**src/rtl/mux8_rr_arbiter.sv**
```systemverilog
// mux8_rr_arbiter
//   Round-robin arbiter and select sequencer for a shared 8:1 mux.
//   Picks one active requester per grant period and drives the mux select.
//   Caps how long a requester may hold the mux while others are waiting.
//   Gates the routed data bit with the grant-active flag.
//
// Ports
//   clk   : rising-edge clock
//   rst   : synchronous active-high reset
//   en    : arbitration enable; low releases any grant
//   req   : request per source, bit i = source i
//   in    : data bit per source, routed when that source is granted
//   sel   : registered mux select (index of current grantee)
//   grant : registered one-hot grant, zero when idle
//   valid : registered, high while a grant is active
//   out   : in[sel] AND valid (combinational)
module mux8_rr_arbiter #(
  parameter int MAX_HOLD = 4,
  parameter int HOLD_W   = 4
) (
  input  logic       clk,
  input  logic       rst,
  input  logic       en,
  input  logic [7:0] req,
  input  logic [7:0] in,
  output logic [2:0] sel,
  output logic [7:0] grant,
  output logic       valid,
  output logic       out
);

  typedef enum logic [0:0] {
    IDLE  = 1'b0,
    GRANT = 1'b1
  } state_t;

  localparam logic [HOLD_W-1:0] HOLD_MAX_C = HOLD_W'(MAX_HOLD);
  localparam logic [HOLD_W-1:0] HOLD_ONE_C = HOLD_W'(1);

  state_t            state_r;
  logic [2:0]        last_r;
  logic [HOLD_W-1:0] hold_cnt_r;

  logic [7:0]        start_mask_s;
  logic [3:0]        pick_all_s;   // {found, index} over every request
  logic [3:0]        pick_oth_s;   // {found, index} excluding the current grantee
  logic [2:0]        start_s;

  // Round-robin search: first set bit of mask scanning start, start+1, ... wrapping 7->0.
  // Iterating from the farthest offset down lets the nearest hit overwrite the result.
  function automatic logic [3:0] rr_pick(input logic [7:0] mask, input logic [2:0] start);
    logic [3:0] res;
    logic [2:0] idx;
    res = 4'b0000;
    for (int k = 7; k >= 0; k--) begin
      idx = start + 3'(k);
      if (mask[idx]) begin
        res = {1'b1, idx};
      end else begin
        res = res;
      end
    end
    return res;
  endfunction

  function automatic logic [7:0] onehot8(input logic [2:0] idx);
    return 8'b0000_0001 << idx;
  endfunction

  // Candidate selection for the next grant, searched from the source after the last grantee.
  always_comb begin
    start_s      = last_r + 3'd1;
    start_mask_s = req & ~grant;
    pick_all_s   = rr_pick(req, start_s);
    pick_oth_s   = rr_pick(start_mask_s, start_s);
  end

  // Arbitration state, grant registers and hold counter.
  always_ff @(posedge clk) begin
    if (rst) begin
      state_r    <= IDLE;
      sel        <= 3'd0;
      grant      <= 8'h00;
      valid      <= 1'b0;
      last_r     <= 3'd7;
      hold_cnt_r <= '0;
    end else begin
      case (state_r)
        IDLE: begin
          if (en && pick_all_s[3]) begin
            sel        <= pick_all_s[2:0];
            grant      <= onehot8(pick_all_s[2:0]);
            valid      <= 1'b1;
            last_r     <= pick_all_s[2:0];
            hold_cnt_r <= HOLD_ONE_C;
            state_r    <= GRANT;
          end else begin
            state_r <= IDLE;
          end
        end
        GRANT: begin
          if (!en) begin
            // sel and last are deliberately kept so fairness resumes where it left off
            grant   <= 8'h00;
            valid   <= 1'b0;
            state_r <= IDLE;
          end else if (!req[sel] || (hold_cnt_r >= HOLD_MAX_C)) begin
            if (pick_oth_s[3]) begin
              // release or hold expiry with someone waiting: hand over in the same edge
              sel        <= pick_oth_s[2:0];
              grant      <= onehot8(pick_oth_s[2:0]);
              last_r     <= pick_oth_s[2:0];
              hold_cnt_r <= HOLD_ONE_C;
            end else if (!req[sel]) begin
              grant   <= 8'h00;
              valid   <= 1'b0;
              state_r <= IDLE;
            end else begin
              // sole requester past its hold limit keeps the mux, counter saturates
              hold_cnt_r <= HOLD_MAX_C;
            end
          end else begin
            hold_cnt_r <= hold_cnt_r + HOLD_ONE_C;
          end
        end
        default: begin
          state_r <= IDLE;
          grant   <= 8'h00;
          valid   <= 1'b0;
        end
      endcase
    end
  end

  assign out = in[sel] & valid;

endmodule

```
**config.mk**
```make
export PLATFORM = asap7
export DESIGN_NAME = mux8_rr_arbiter
export DESIGN_NICKNAME = d
export VERILOG_FILES = /design/src/rtl/mux8_rr_arbiter.sv
export SDC_FILE = /design/constraint.sdc
export NUM_CORES = 1
export LEC_CHECK = 0
export ABC_AREA = 1
export BUFFER_PORTS_ARGS = -buffer_cell BUFx2_ASAP7_75t_R
export CAP_MARGIN = 20
export CORE_MARGIN = 2.5
export CORE_UTILIZATION = 56
export CORNER = BC
export DETAILED_ROUTE_END_ITERATION = 10
export PLACE_DENSITY = 0.88
export SLEW_MARGIN = 20
export SYNTH_ARGS = -nofsm -noshare
export SYNTH_HDL_FRONTEND = slang
export SYNTH_SLANG_ARGS = --single-unit
```
**constraint.sdc**
```tcl
# times in ps, capacitances in fF
create_clock -name clk -period 260 [get_ports clk]
set_input_delay 52 -clock clk [delete_from_list [all_inputs] [get_ports clk]]
set_output_delay 52 -clock clk [all_outputs]
set_load 0.5 [all_outputs]
```
==> results by group, run 1 <==
Status
  • Status: finished, violations left
  • Violated checks: negative setup slack

Place
  • Gpl congestion: 0.6452
  • Hpwl dp: 1402 um
  • Port bufs: 31
  • Inst Count DP: 757
  • Post-Place Worst Slack: -34.31 ps

Critical path
  • Depth of the worst register-to-register path: 16
  • CP Launch Type: flip-flop
  • Req. time, crit path: 283 ps
  • Path type of the worst setup path: reg2reg
  • Reg-to-Reg End: sel[0]
  • Setup slack, reg-to-reg: -38 ps
  • Reg2reg start: last_r[0]
  • Worst path most repeated cell: AOI21x1
  • Worst-path fanout max: 7
  • Critical path endpoint category: flip-flop
  • CP peak stage delay: 50 ps
  • Sequence of cells on the critical path: BUFx6f -> XNOR2x2 -> BUFx3 -> OAI21x1 -> AOI21x1 -> NOR2x2 -> BUFx6f -> BUFx3 -> AOI21x1 -> OAI21x1 -> NAND2x1 -> NAND2x2 -> INVx4 -> NAND2x2 -> NAND2x1 -> AOI21x1
  • WP data arrival: roughly 320 ps
  • Slowest library cell on the worst path: DFFHQNx2

Floorplan
  • Die area: 225.9 um2
  • Die Ht: 15.03 um
  • Die Wd: ~15 um
  • FP Rows: 36
  • Initial Util: 0.5803
  • IO Pins: 32
  • Core area: ~97 um2

Clock network
  • H-tree depth: 1
  • TritonCTS clock tree: built
  • Clk buf depth: 2
  • CTS sink cnt: 19
  • Clk root buf: BUFx2
  • Clk Latency, worst-skew pair: 34 ps
  • CTS buffer count: 3
  • CTS Hold Buffers Added: 0
  • Clock slew seen by the registers of the worst setup and hold paths: 25 ps

Timing
  • Final worst slack: -37.77 ps
  • Worst Tran Pin Value: a little over 90 ps
  • Max frequency: 3358 MHz
  • Min Tclk post-route: 297.8 ps
  • Max Slew Vio Count: 0
  • Hold Violations, Final: 0
  • Tcrit/Tclk final: 1.145
  • Endpoints failing setup: 19
  • Max_slew headroom: 0.7076
  • RSZ-0062 raised after global routing: yes
  • Final hold slack: around 34 ps
  • Clk_skew: between 2 and 3 ps

Logic synthesis
  • Syn nets: 547
  • Seq cells post-synth: 19
  • Synth Flop Type: DFFHQNx1
  • Synth cell types: 33
  • Syn. warnings: 1
  • Syn Std Cell Area: approximately 56 um2
  • Syn Inst Count: 528
  • Mean Syn Cell Area: 0.1067 um2
  • Ys async rst share: 0
  • Sequential area share after synthesis: 0.09832

Final layout
  • Area Overhead vs Synth: 36.95%
  • Antenna diodes: 0
  • Post-Layout Cell Count: ~790
  • Final #Nets: 741
  • Fraction of layout cells with a size suffix above 1: 0.4508
  • Post-layout util: 0.7947

Worst hold path
  • Worst Hold Endpoint: hold_cnt_r[2]
  • Worst Hold Class: in2reg
  • Hold_sp: rst
  • Hold Path Stages: 2

Drt
  • Detail Route Antenna Nets: 0
  • First-pass DRT Iterations: 4
  • Routed WL: 1810 um
  • DR vias/cell: 7.087
  • WL per Instance: 2.282 um
  • DR iter-0 viols: around 110
  • Vias: 5620
  • DRC: 0

GRT
  • Largest net degree at the start of global routing: 12
  • Remaining global-route overflow: 0
  • Tot GR Track Use: 0.09151
  • Vias in the first global route: 5360
  • First-pass GRT wire length: 2726 um

Job
  • Max-cap viol count: 0
-- worst max-delay path by stage --
stage,from,endpoint,cells past startpoint
finish,last_r[0],sel[0],16
global route,last_r[0],sel[0],16
CTS,last_r[0],hold_cnt_r[0],13
detailed placement,last_r[0],grant[0],15
global placement,last_r[1],grant[7],13
floorplan,last_r[0],grant[0],14
-- metrics by stage --
stage | TNS (ps) | cell area [um2]
5_1_grt | -690.7 | 77.17
6_report | -603.0 | 77.17
4_1_cts | -466.7 | 74.96
3_5_place_dp | -554.4 | 72.84
3_3_place_gp | -436.7 | 72.84
2_1_floorplan | -209.4 | 57.31
-- cell families after synthesis --
logic type | synth area share
flops | 0.09832
simple gates | 0.3591
xor+xnor | 0.01734
compound gates | 0.4135
buf+inv | 0.1118
-- repair_timing --
item | in CTS | in global routing
endpoints found under the setup margin | 19 | 19
pin swaps | 22 | 20
setup buffers | 13 | 19
resized for setup | 14 | 13
gates cloned | 1 | 0
-- flip-flops by register name, indices dropped and copies added (netlist names) --
name / flops
grant: 8
hold_cnt_r: 3
last_r: 3
sel: 3
state_r: 1
valid: 1
-- worst max-delay path: cells and delay by family (launching register included) --
family | cells | cell delay [ps]
AO/OA/AOI/OAI | 5 | 53
XOR/XNOR | 1 | 37
buffers and inverters | 5 | 77
flip-flops | 1 | 50
AND/OR/NAND/NOR | 5 | 62
-- placed cells by master, fill, tap and decap left out, types with 13 or more instances in the layout --
| cell type | instances |
|---|---|
| OAI21x1 | 76 |
| NAND2x1 | 57 |
| AO21x1 | 16 |
| OA21x2 | 25 |
| NOR2x1 | 50 |
| INVx1 | 61 |
| NAND3x1 | 21 |
| DFFHQNx1 | 17 |
| AOI21x1 | 86 |
| NAND2x2 | 24 |
| BUFx2 | 36 |
| BUFx6f | 23 |
| BUFx3 | 157 |
| AND2x2 | 13 |
-- Yosys cell counts, types with 2 or more instances --
| library cell | count | share of area |
|---|---|---|
| AOI21x1 | 86 | 0.18 |
| NAND3x1 | 23 | 0.065 |
| AO21x1 | 16 | 0.025 |
| BUFx6f | 5 | 0.013 |
| AOI211x1 | 2 | 0.0062 |
| BUFx12f | 2 | 0.0093 |
| OA21x2 | 25 | 0.045 |
| OR4x1 | 4 | 0.0072 |
| BUFx2 | 10 | 0.013 |
| NOR2x1 | 55 | 0.085 |
| NOR2x2 | 5 | 0.013 |
| NAND2x1 | 66 | 0.10 |
| OR2x2 | 5 | 0.0078 |
| AND2x2 | 15 | 0.023 |
| BUFx3 | 6 | 0.0093 |
| DFFHQNx1 | 19 | 0.098 |
| INVx4 | 2 | 0.0031 |
| NAND2x2 | 15 | 0.039 |
| XOR2x2 | 4 | 0.011 |
| INVx1 | 68 | 0.053 |
| INVx2 | 7 | 0.0072 |
| AND4x1 | 2 | 0.0036 |
| OAI21x1 | 76 | 0.16 |
-- per-layer routing --
metal  wire (um)  GRT usage  part of all wire
M7             0          0                 0
M6             0          0                 0
M5            75    0.02390             0.041
M4           219    0.01726              0.12
M3          1029     0.2230              0.57
M2           485     0.1698              0.27
-- final cells by class --
cell class	instances	area (um2)
Sequential cell	19	5.570
Multi-Input combinational cell	407	45.71
Clock buffer	4	0.2916
Fill cell	329	19.93
Timing Repair Buffer	213	19.68
Inverter	78	3.820
Tap cell	72	2.100
Power of run 1 is not shown: default switching activity piles up to over one toggle a cycle in this logic, so the estimate is an artifact.
==> run 2: changes to the inputs <==
--- a/config.mk
+++ b/config.mk
@@ -9,10 +9,10 @@
 export BUFFER_PORTS_ARGS = -buffer_cell BUFx2_ASAP7_75t_R
 export CAP_MARGIN = 20
 export CORE_MARGIN = 2.5
-export CORE_UTILIZATION = 56
+export CORE_UTILIZATION = 60
 export CORNER = BC
 export DETAILED_ROUTE_END_ITERATION = 10
-export PLACE_DENSITY = 0.88
+export PLACE_DENSITY = 0.89
 export SLEW_MARGIN = 20
 export SYNTH_ARGS = -nofsm -noshare
 export SYNTH_HDL_FRONTEND = slang
==> constraint.sdc (replaced) <==
# times in ps, capacitances in fF
create_clock -name clk -period 283 [get_ports clk]
set_input_delay 56.6 -clock clk [delete_from_list [all_inputs] [get_ports clk]]
set_output_delay 56.6 -clock clk [all_outputs]
set_load 0.5 [all_outputs]
==> results by group, run 2 (synthesis gave the netlist of run 1 again) <==
Worst hold path
  • Worst Hold Class: in2reg
  • Hold_sp: rst

Drt
  • Vias: 5751 (+2.3%)
  • DRC: 0 (unchanged)
  • Detail Route Antenna Nets: 0 (unchanged)
  • WL per Instance: 2.534 um (+11%)
  • Routed WL: 1908 um (+5.4%)
  • DR vias/cell: 7.637 (+7.8%)
  • DR iter-0 viols: 101 (-7.3%)
  • First-pass DRT Iterations: 4 (unchanged)

Place
  • Hpwl dp: 1352 um (-3.6%)
  • Port bufs: 31 (unchanged)
  • Gpl congestion: 0.6179 (-4.2%)

Timing
  • Max Slew Vio Count: 0 (unchanged)
  • Final worst slack: -11.24 ps (+26.52 ps)
  • Clk_skew: 2.308 ps (-0.5350 ps)
  • Final hold slack: 38.49 ps (+4.690 ps)
  • Total negative slack: -138.1 ps (+464.9 ps)
  • Endpoints failing setup: 17 (-2)
  • Hold Violations, Final: 0 (unchanged)
  • Min Tclk post-route: 294.2 ps (-3.524 ps)
  • Tcrit/Tclk final: 1.040 (-0.1055)
  • RSZ-0062 raised after global routing: yes
  • Max_slew headroom: 0.6987 (-0.008864)
  • Worst Tran Pin Value: 96.41 ps (+2.837 ps)
  • Max frequency: 3399 MHz (+1.2%)

GRT
  • Vias in the first global route: 5169 (-3.6%)
  • Remaining global-route overflow: 0 (unchanged)
  • Largest net degree at the start of global routing: 15 (+3)
  • Tot GR Track Use: 0.09839 (+0.006882)
  • First-pass GRT wire length: 2709 um (-0.62%)

Clock network
  • Clk buf depth: 2 (unchanged)
  • TritonCTS clock tree: built
  • CTS Hold Buffers Added: 0 (unchanged)
  • Clock slew seen by the registers of the worst setup and hold paths: 25 ps (about the same)
  • H-tree depth: 1 (unchanged)
  • Clk root buf: BUFx2
  • CTS buffer count: 3 (unchanged)
  • Clk Latency, worst-skew pair: 35 ps (about the same)
  • CTS sink cnt: 19 (unchanged)

Critical path
  • Path type of the worst setup path: reg2reg
  • Critical path endpoint category: flip-flop
  • Worst-path fanout max: 8 (+1)
  • Crit path launch: last_r[0]
  • CP Launch Type: flip-flop
  • WP data arrival: 318 ps (-3 ps)
  • Req. time, crit path: 307 ps (+24 ps)
  • Reg2reg start: last_r[0]

Final layout
  • Final #Nets: 703 (-5.1%)
  • Antenna diodes: 0 (unchanged)
  • Post-layout util: 0.8167 (+0.02195)
  • Most flops, register: grant
  • Most common cell after layout, fill and taps aside: BUFx3
  • Area Overhead vs Synth: 31.64%
  • Most frequent cells in the layout: 117 x BUFx3, 86 x AOI21x1, 76 x OAI21x1, 64 x INVx1, 58 x NAND2x1
  • Max reg flops: 8 (unchanged)
  • Fraction of layout cells with a size suffix above 1: 0.4246 (-0.02617)

Job
  • Max-cap viol count: 0 (unchanged)

Floorplan
  • FP Rows: 35 (-2.8%)
  • Die Wd: 14.69 um (-2.3%)
  • Initial Util: 0.6204 (+0.04006)
  • Die Ht: 14.69 um (-2.3%)
  • Die area: 215.8 um2 (-4.5%)
  • IO Pins: 32 (unchanged)
  • Core area: 90.83 um2 (-6.5%)

Status
  • Violated checks: negative setup slack
  • Status: finished, violations left
==> run 2: cell type report <==
type / count / area [um2]
timing repair buffer: 174 / 16.34
clock buffer: 4 / 0.2916
inverter: 78 / 3.732
tap: 70 / 2.041
sequential: 19 / 5.570
fill: 328 / 16.65
multi-input combinational: 408 / 46.20
==> run 2: metrics by stage <==
stage,cell area [um2],worst slack [ps],std cells
floorplan,56.93,0.1801,528
global placement,69.75,-4.397,723
detailed placement,69.75,-11.20,723
CTS,72.84,-0.8107,745
global route,74.18,-14.10,753
finish,74.18,-11.24,753
==> run 2: final timing paths <==
path / end / slack, ps / cells after the start
setup reg to reg: sel[0] / -11 / 15
hold / removal: valid / 38 / 2
hold reg to reg: valid / 52 / 3
setup / recovery: sel[0] / -11 / 15
==> run 2: routing by layer <==
layer  routed length (um)  global-route usage  vias up
M1                      -                   -     2035
M2                    514              0.1860     3040
M3                   1046              0.2386      558
M4                    233             0.01865      118
M5                    113             0.02370        0
M6                      0                   0        0
M7                      0                   0        -
==> run 2: repair_timing <==
action	4_1_cts	5_1_grt
pin swaps	22	19
resized for setup	22	14
setup buffers	17	8
cloned	1	0
setup endpoints to repair	15	17
endpoints found under the hold margin	0	0
==> run 2: worst max-delay path, stage by stage (launching register included) <==
cell      delay (ps)
DFFHQNx2          47
BUFx6f            19
BUFx12f           16
BUFx6f            15
NOR2x1            10
OAI21x1           12
AO21x2            25
NAND2x2           12
INVx1             10
AND4x1            17
NAND2x1           18
OAI21x1           18
BUFx6f            20
AOI21x1           13
NAND2x1           10
AOI21x1           10
Power of run 2 is left out for the same reason.
==> run 3: changes to the inputs <==
--- a/config.mk
+++ b/config.mk
@@ -17,3 +17,4 @@
 export SYNTH_ARGS = -nofsm -noshare
 export SYNTH_HDL_FRONTEND = slang
 export SYNTH_SLANG_ARGS = --single-unit
+export TNS_END_PERCENT = 1
==> constraint.sdc (replaced) <==
# times in ps, capacitances in fF
create_clock -name clk -period 290 [get_ports clk]
set_input_delay 58 -clock clk [delete_from_list [all_inputs] [get_ports clk]]
set_output_delay 58 -clock clk [all_outputs]
set_load 0.5 [all_outputs]
==> results by group, run 3 (synthesis gave the netlist of run 1 again) <==
Status
  • Status: finished, violations left
  • Violated checks: negative setup slack

Drt
  • DR top layer: M5
  • DRC: 0 (unchanged)
  • First-pass DRT Iterations: 4 (unchanged)
  • DR iter-0 viols: 76 (-25%)
  • Routed WL: 1586 um (-17%)
  • DR WL M3: 851 um (-19%)
  • WL per Instance: 2.218 um (-12%)
  • Detail Route Antenna Nets: 0 (unchanged)
  • DR vias/cell: 7.340 (-3.9%)
  • DRT M2 WL: 463 um (-9.9%)
  • Vias: 5248 (-8.7%)
  • Routed wl M4: 195 um (-16%)

Clock network
  • CTS sink cnt: 19 (unchanged)
  • CTS buffer count: 3 (unchanged)
  • Clock slew seen by the registers of the worst setup and hold paths: 24 ps (about the same)
  • TritonCTS clock tree: built
  • Clk buf depth: 2 (unchanged)
  • CTS Hold Buffers Added: 0 (unchanged)
  • H-tree depth: 1 (unchanged)
  • Clk root buf: BUFx2
  • Clk Latency, worst-skew pair: 35 ps (about the same)

Critical path
  • CP peak stage delay: 45 ps (-2 ps)
  • Worst path most repeated cell: BUFx6f
  • Worst-path fanout max: 8 (unchanged)
  • Slowest library cell on the worst path: DFFHQNx2
  • Sequence of cells on the critical path: BUFx6f -> BUFx6f -> NAND3x1 -> INVx2 -> OAI21x1 -> AO21x1 -> NAND2x1 -> BUFx6f -> OR4x1 -> OAI21x1 -> AND2x2 -> NAND2x2 -> OR2x2 -> AOI21x1
  • WP data arrival: 321 ps (+3 ps)
  • Req. time, crit path: 314 ps (+7 ps)
  • Critical path endpoint category: flip-flop
  • CP Launch Type: flip-flop
  • Path type of the worst setup path: reg2reg
  • Depth of the worst register-to-register path: 14 (-1)

Timing
  • Max Slew Vio Count: 0 (unchanged)
  • Final worst slack: -6.819 ps (+4.423 ps)
  • Tcrit/Tclk final: 1.024 (-0.01621)
  • Hold Violations, Final: 0 (unchanged)
  • Worst Tran Pin Value: 94.92 ps (-1.491 ps)
  • Clk_skew: 2.302 ps (-0.005890 ps)
  • Max frequency: 3369 MHz (-0.87%)
  • Total negative slack: -34.99 ps (+103.1 ps)
  • Max_slew headroom: 0.7034 (+0.004660)
  • Endpoints failing setup: 13 (-4)
  • RSZ-0062 raised after global routing: yes
  • Min Tclk post-route: 296.8 ps (+2.577 ps)

Final layout
  • FF+latch area: 5.570 um2 (unchanged)
  • Area Overhead vs Synth: 22.92%
  • Final #Nets: 665 (-5.4%)
  • Multi-input logic area: 45.10 um2 (-2.4%)
  • Most frequent cells in the layout: 88 x BUFx3, 86 x AOI21x1, 76 x OAI21x1, 64 x INVx1, 64 x NAND2x1
  • Fraction of layout cells with a size suffix above 1: 0.3721 (-0.05250)
  • Antenna diodes: 0 (unchanged)
  • Fill cells: 391 (+19%)
  • Most flops, register: grant
  • Max reg flops: 8 (unchanged)
  • Most common cell after layout, fill and taps aside: BUFx3

GRT
  • First-pass GRT wire length: 2301 um (-15%)
  • Vias in the first global route: 4730 (-8.5%)
  • Tot GR Track Use: 0.08138 (-0.01701)
  • Largest net degree at the start of global routing: 16 (+1)
  • Remaining global-route overflow: 0 (unchanged)

Worst hold path
  • Hold Path Stages: 2 (unchanged)
  • Worst Hold Class: in2reg

Floorplan
  • FP Rows: 35 (unchanged)
  • Die area: 215.8 um2 (unchanged)
  • Core area: 90.83 um2 (unchanged)
  • Die Wd: 14.69 um (unchanged)
  • IO Pins: 32 (unchanged)
  • Die Ht: 14.69 um (unchanged)
  • Initial Util: 0.6204 (unchanged)

Job
  • Max-cap viol count: 0 (unchanged)

Place
  • Hpwl dp: 1253 um (-7.3%)
  • Gpl congestion: 0.6261 (+1.3%)
  • Post-Place Worst Slack: -13.68 ps (-2.485 ps)
  • Port bufs: 31 (unchanged)
run 3: changes by cell type in the layout (fill, tap and decap cells not counted), sizes merged:
cell / change
BUF: -37
XNOR2: -1
run 3: through the flow:
step	utilization	instances	hold slack [ps]	area, um2
2_1_floorplan	-	528	46.94	56.35
3_3_place_gp	0.7289	691	48.22	66.21
3_5_place_dp	0.7289	691	48.78	66.21
4_1_cts	0.7421	703	38.74	67.40
5_1_grt	0.7626	715	39.43	69.27
6_report	0.7626	715	39.50	69.27
run 3: area by class of cell:
class                      count  share of cell area
inverter                      78             0.05409
tap                           70             0.02947
clock buffer                   4            0.004210
multi-input combinational    407              0.6510
timing repair buffer         137              0.1808
sequential                    19             0.08040
run 3: path summary, 6_finish.rpt:
| path | start | to | slack (ps) |
|---|---|---|---|
| setup / recovery | last_r[0] | hold_cnt_r[2] | -7 |
| hold / removal | rst | hold_cnt_r[1] | 39 |
| setup reg to reg | last_r[0] | hold_cnt_r[2] | -7 |
| hold reg to reg | valid | valid | 50 |
run 3: repair_timing:
item,4_1_cts,5_1_grt
setup buffers,7,12
gates resized for setup,6,13
hold endpoints to repair,0,0
pin swaps,2,20
setup endpoints to repair,15,17
gates cloned,1,0
run 3: worst max-delay path, delay by kind of cell, from the launching register on:
| kind | cells | cell delay [ps] |
|---|---|---|
| flops | 1 | 45 |
| simple gates | 6 | 111 |
| compound gates | 4 | 57 |
| buf+inv | 4 | 64 |
run 3: metal layers:
layer | global-route usage | vias up
M6 | 0 | 0
M3 | 0.1822 | 401
M2 | 0.1670 | 2816
M1 | - | 1960
M7 | 0 | -
M4 | 0.01662 | 71
M5 | 0.02332 | 0
Power of run 3 is left out for the same reason.
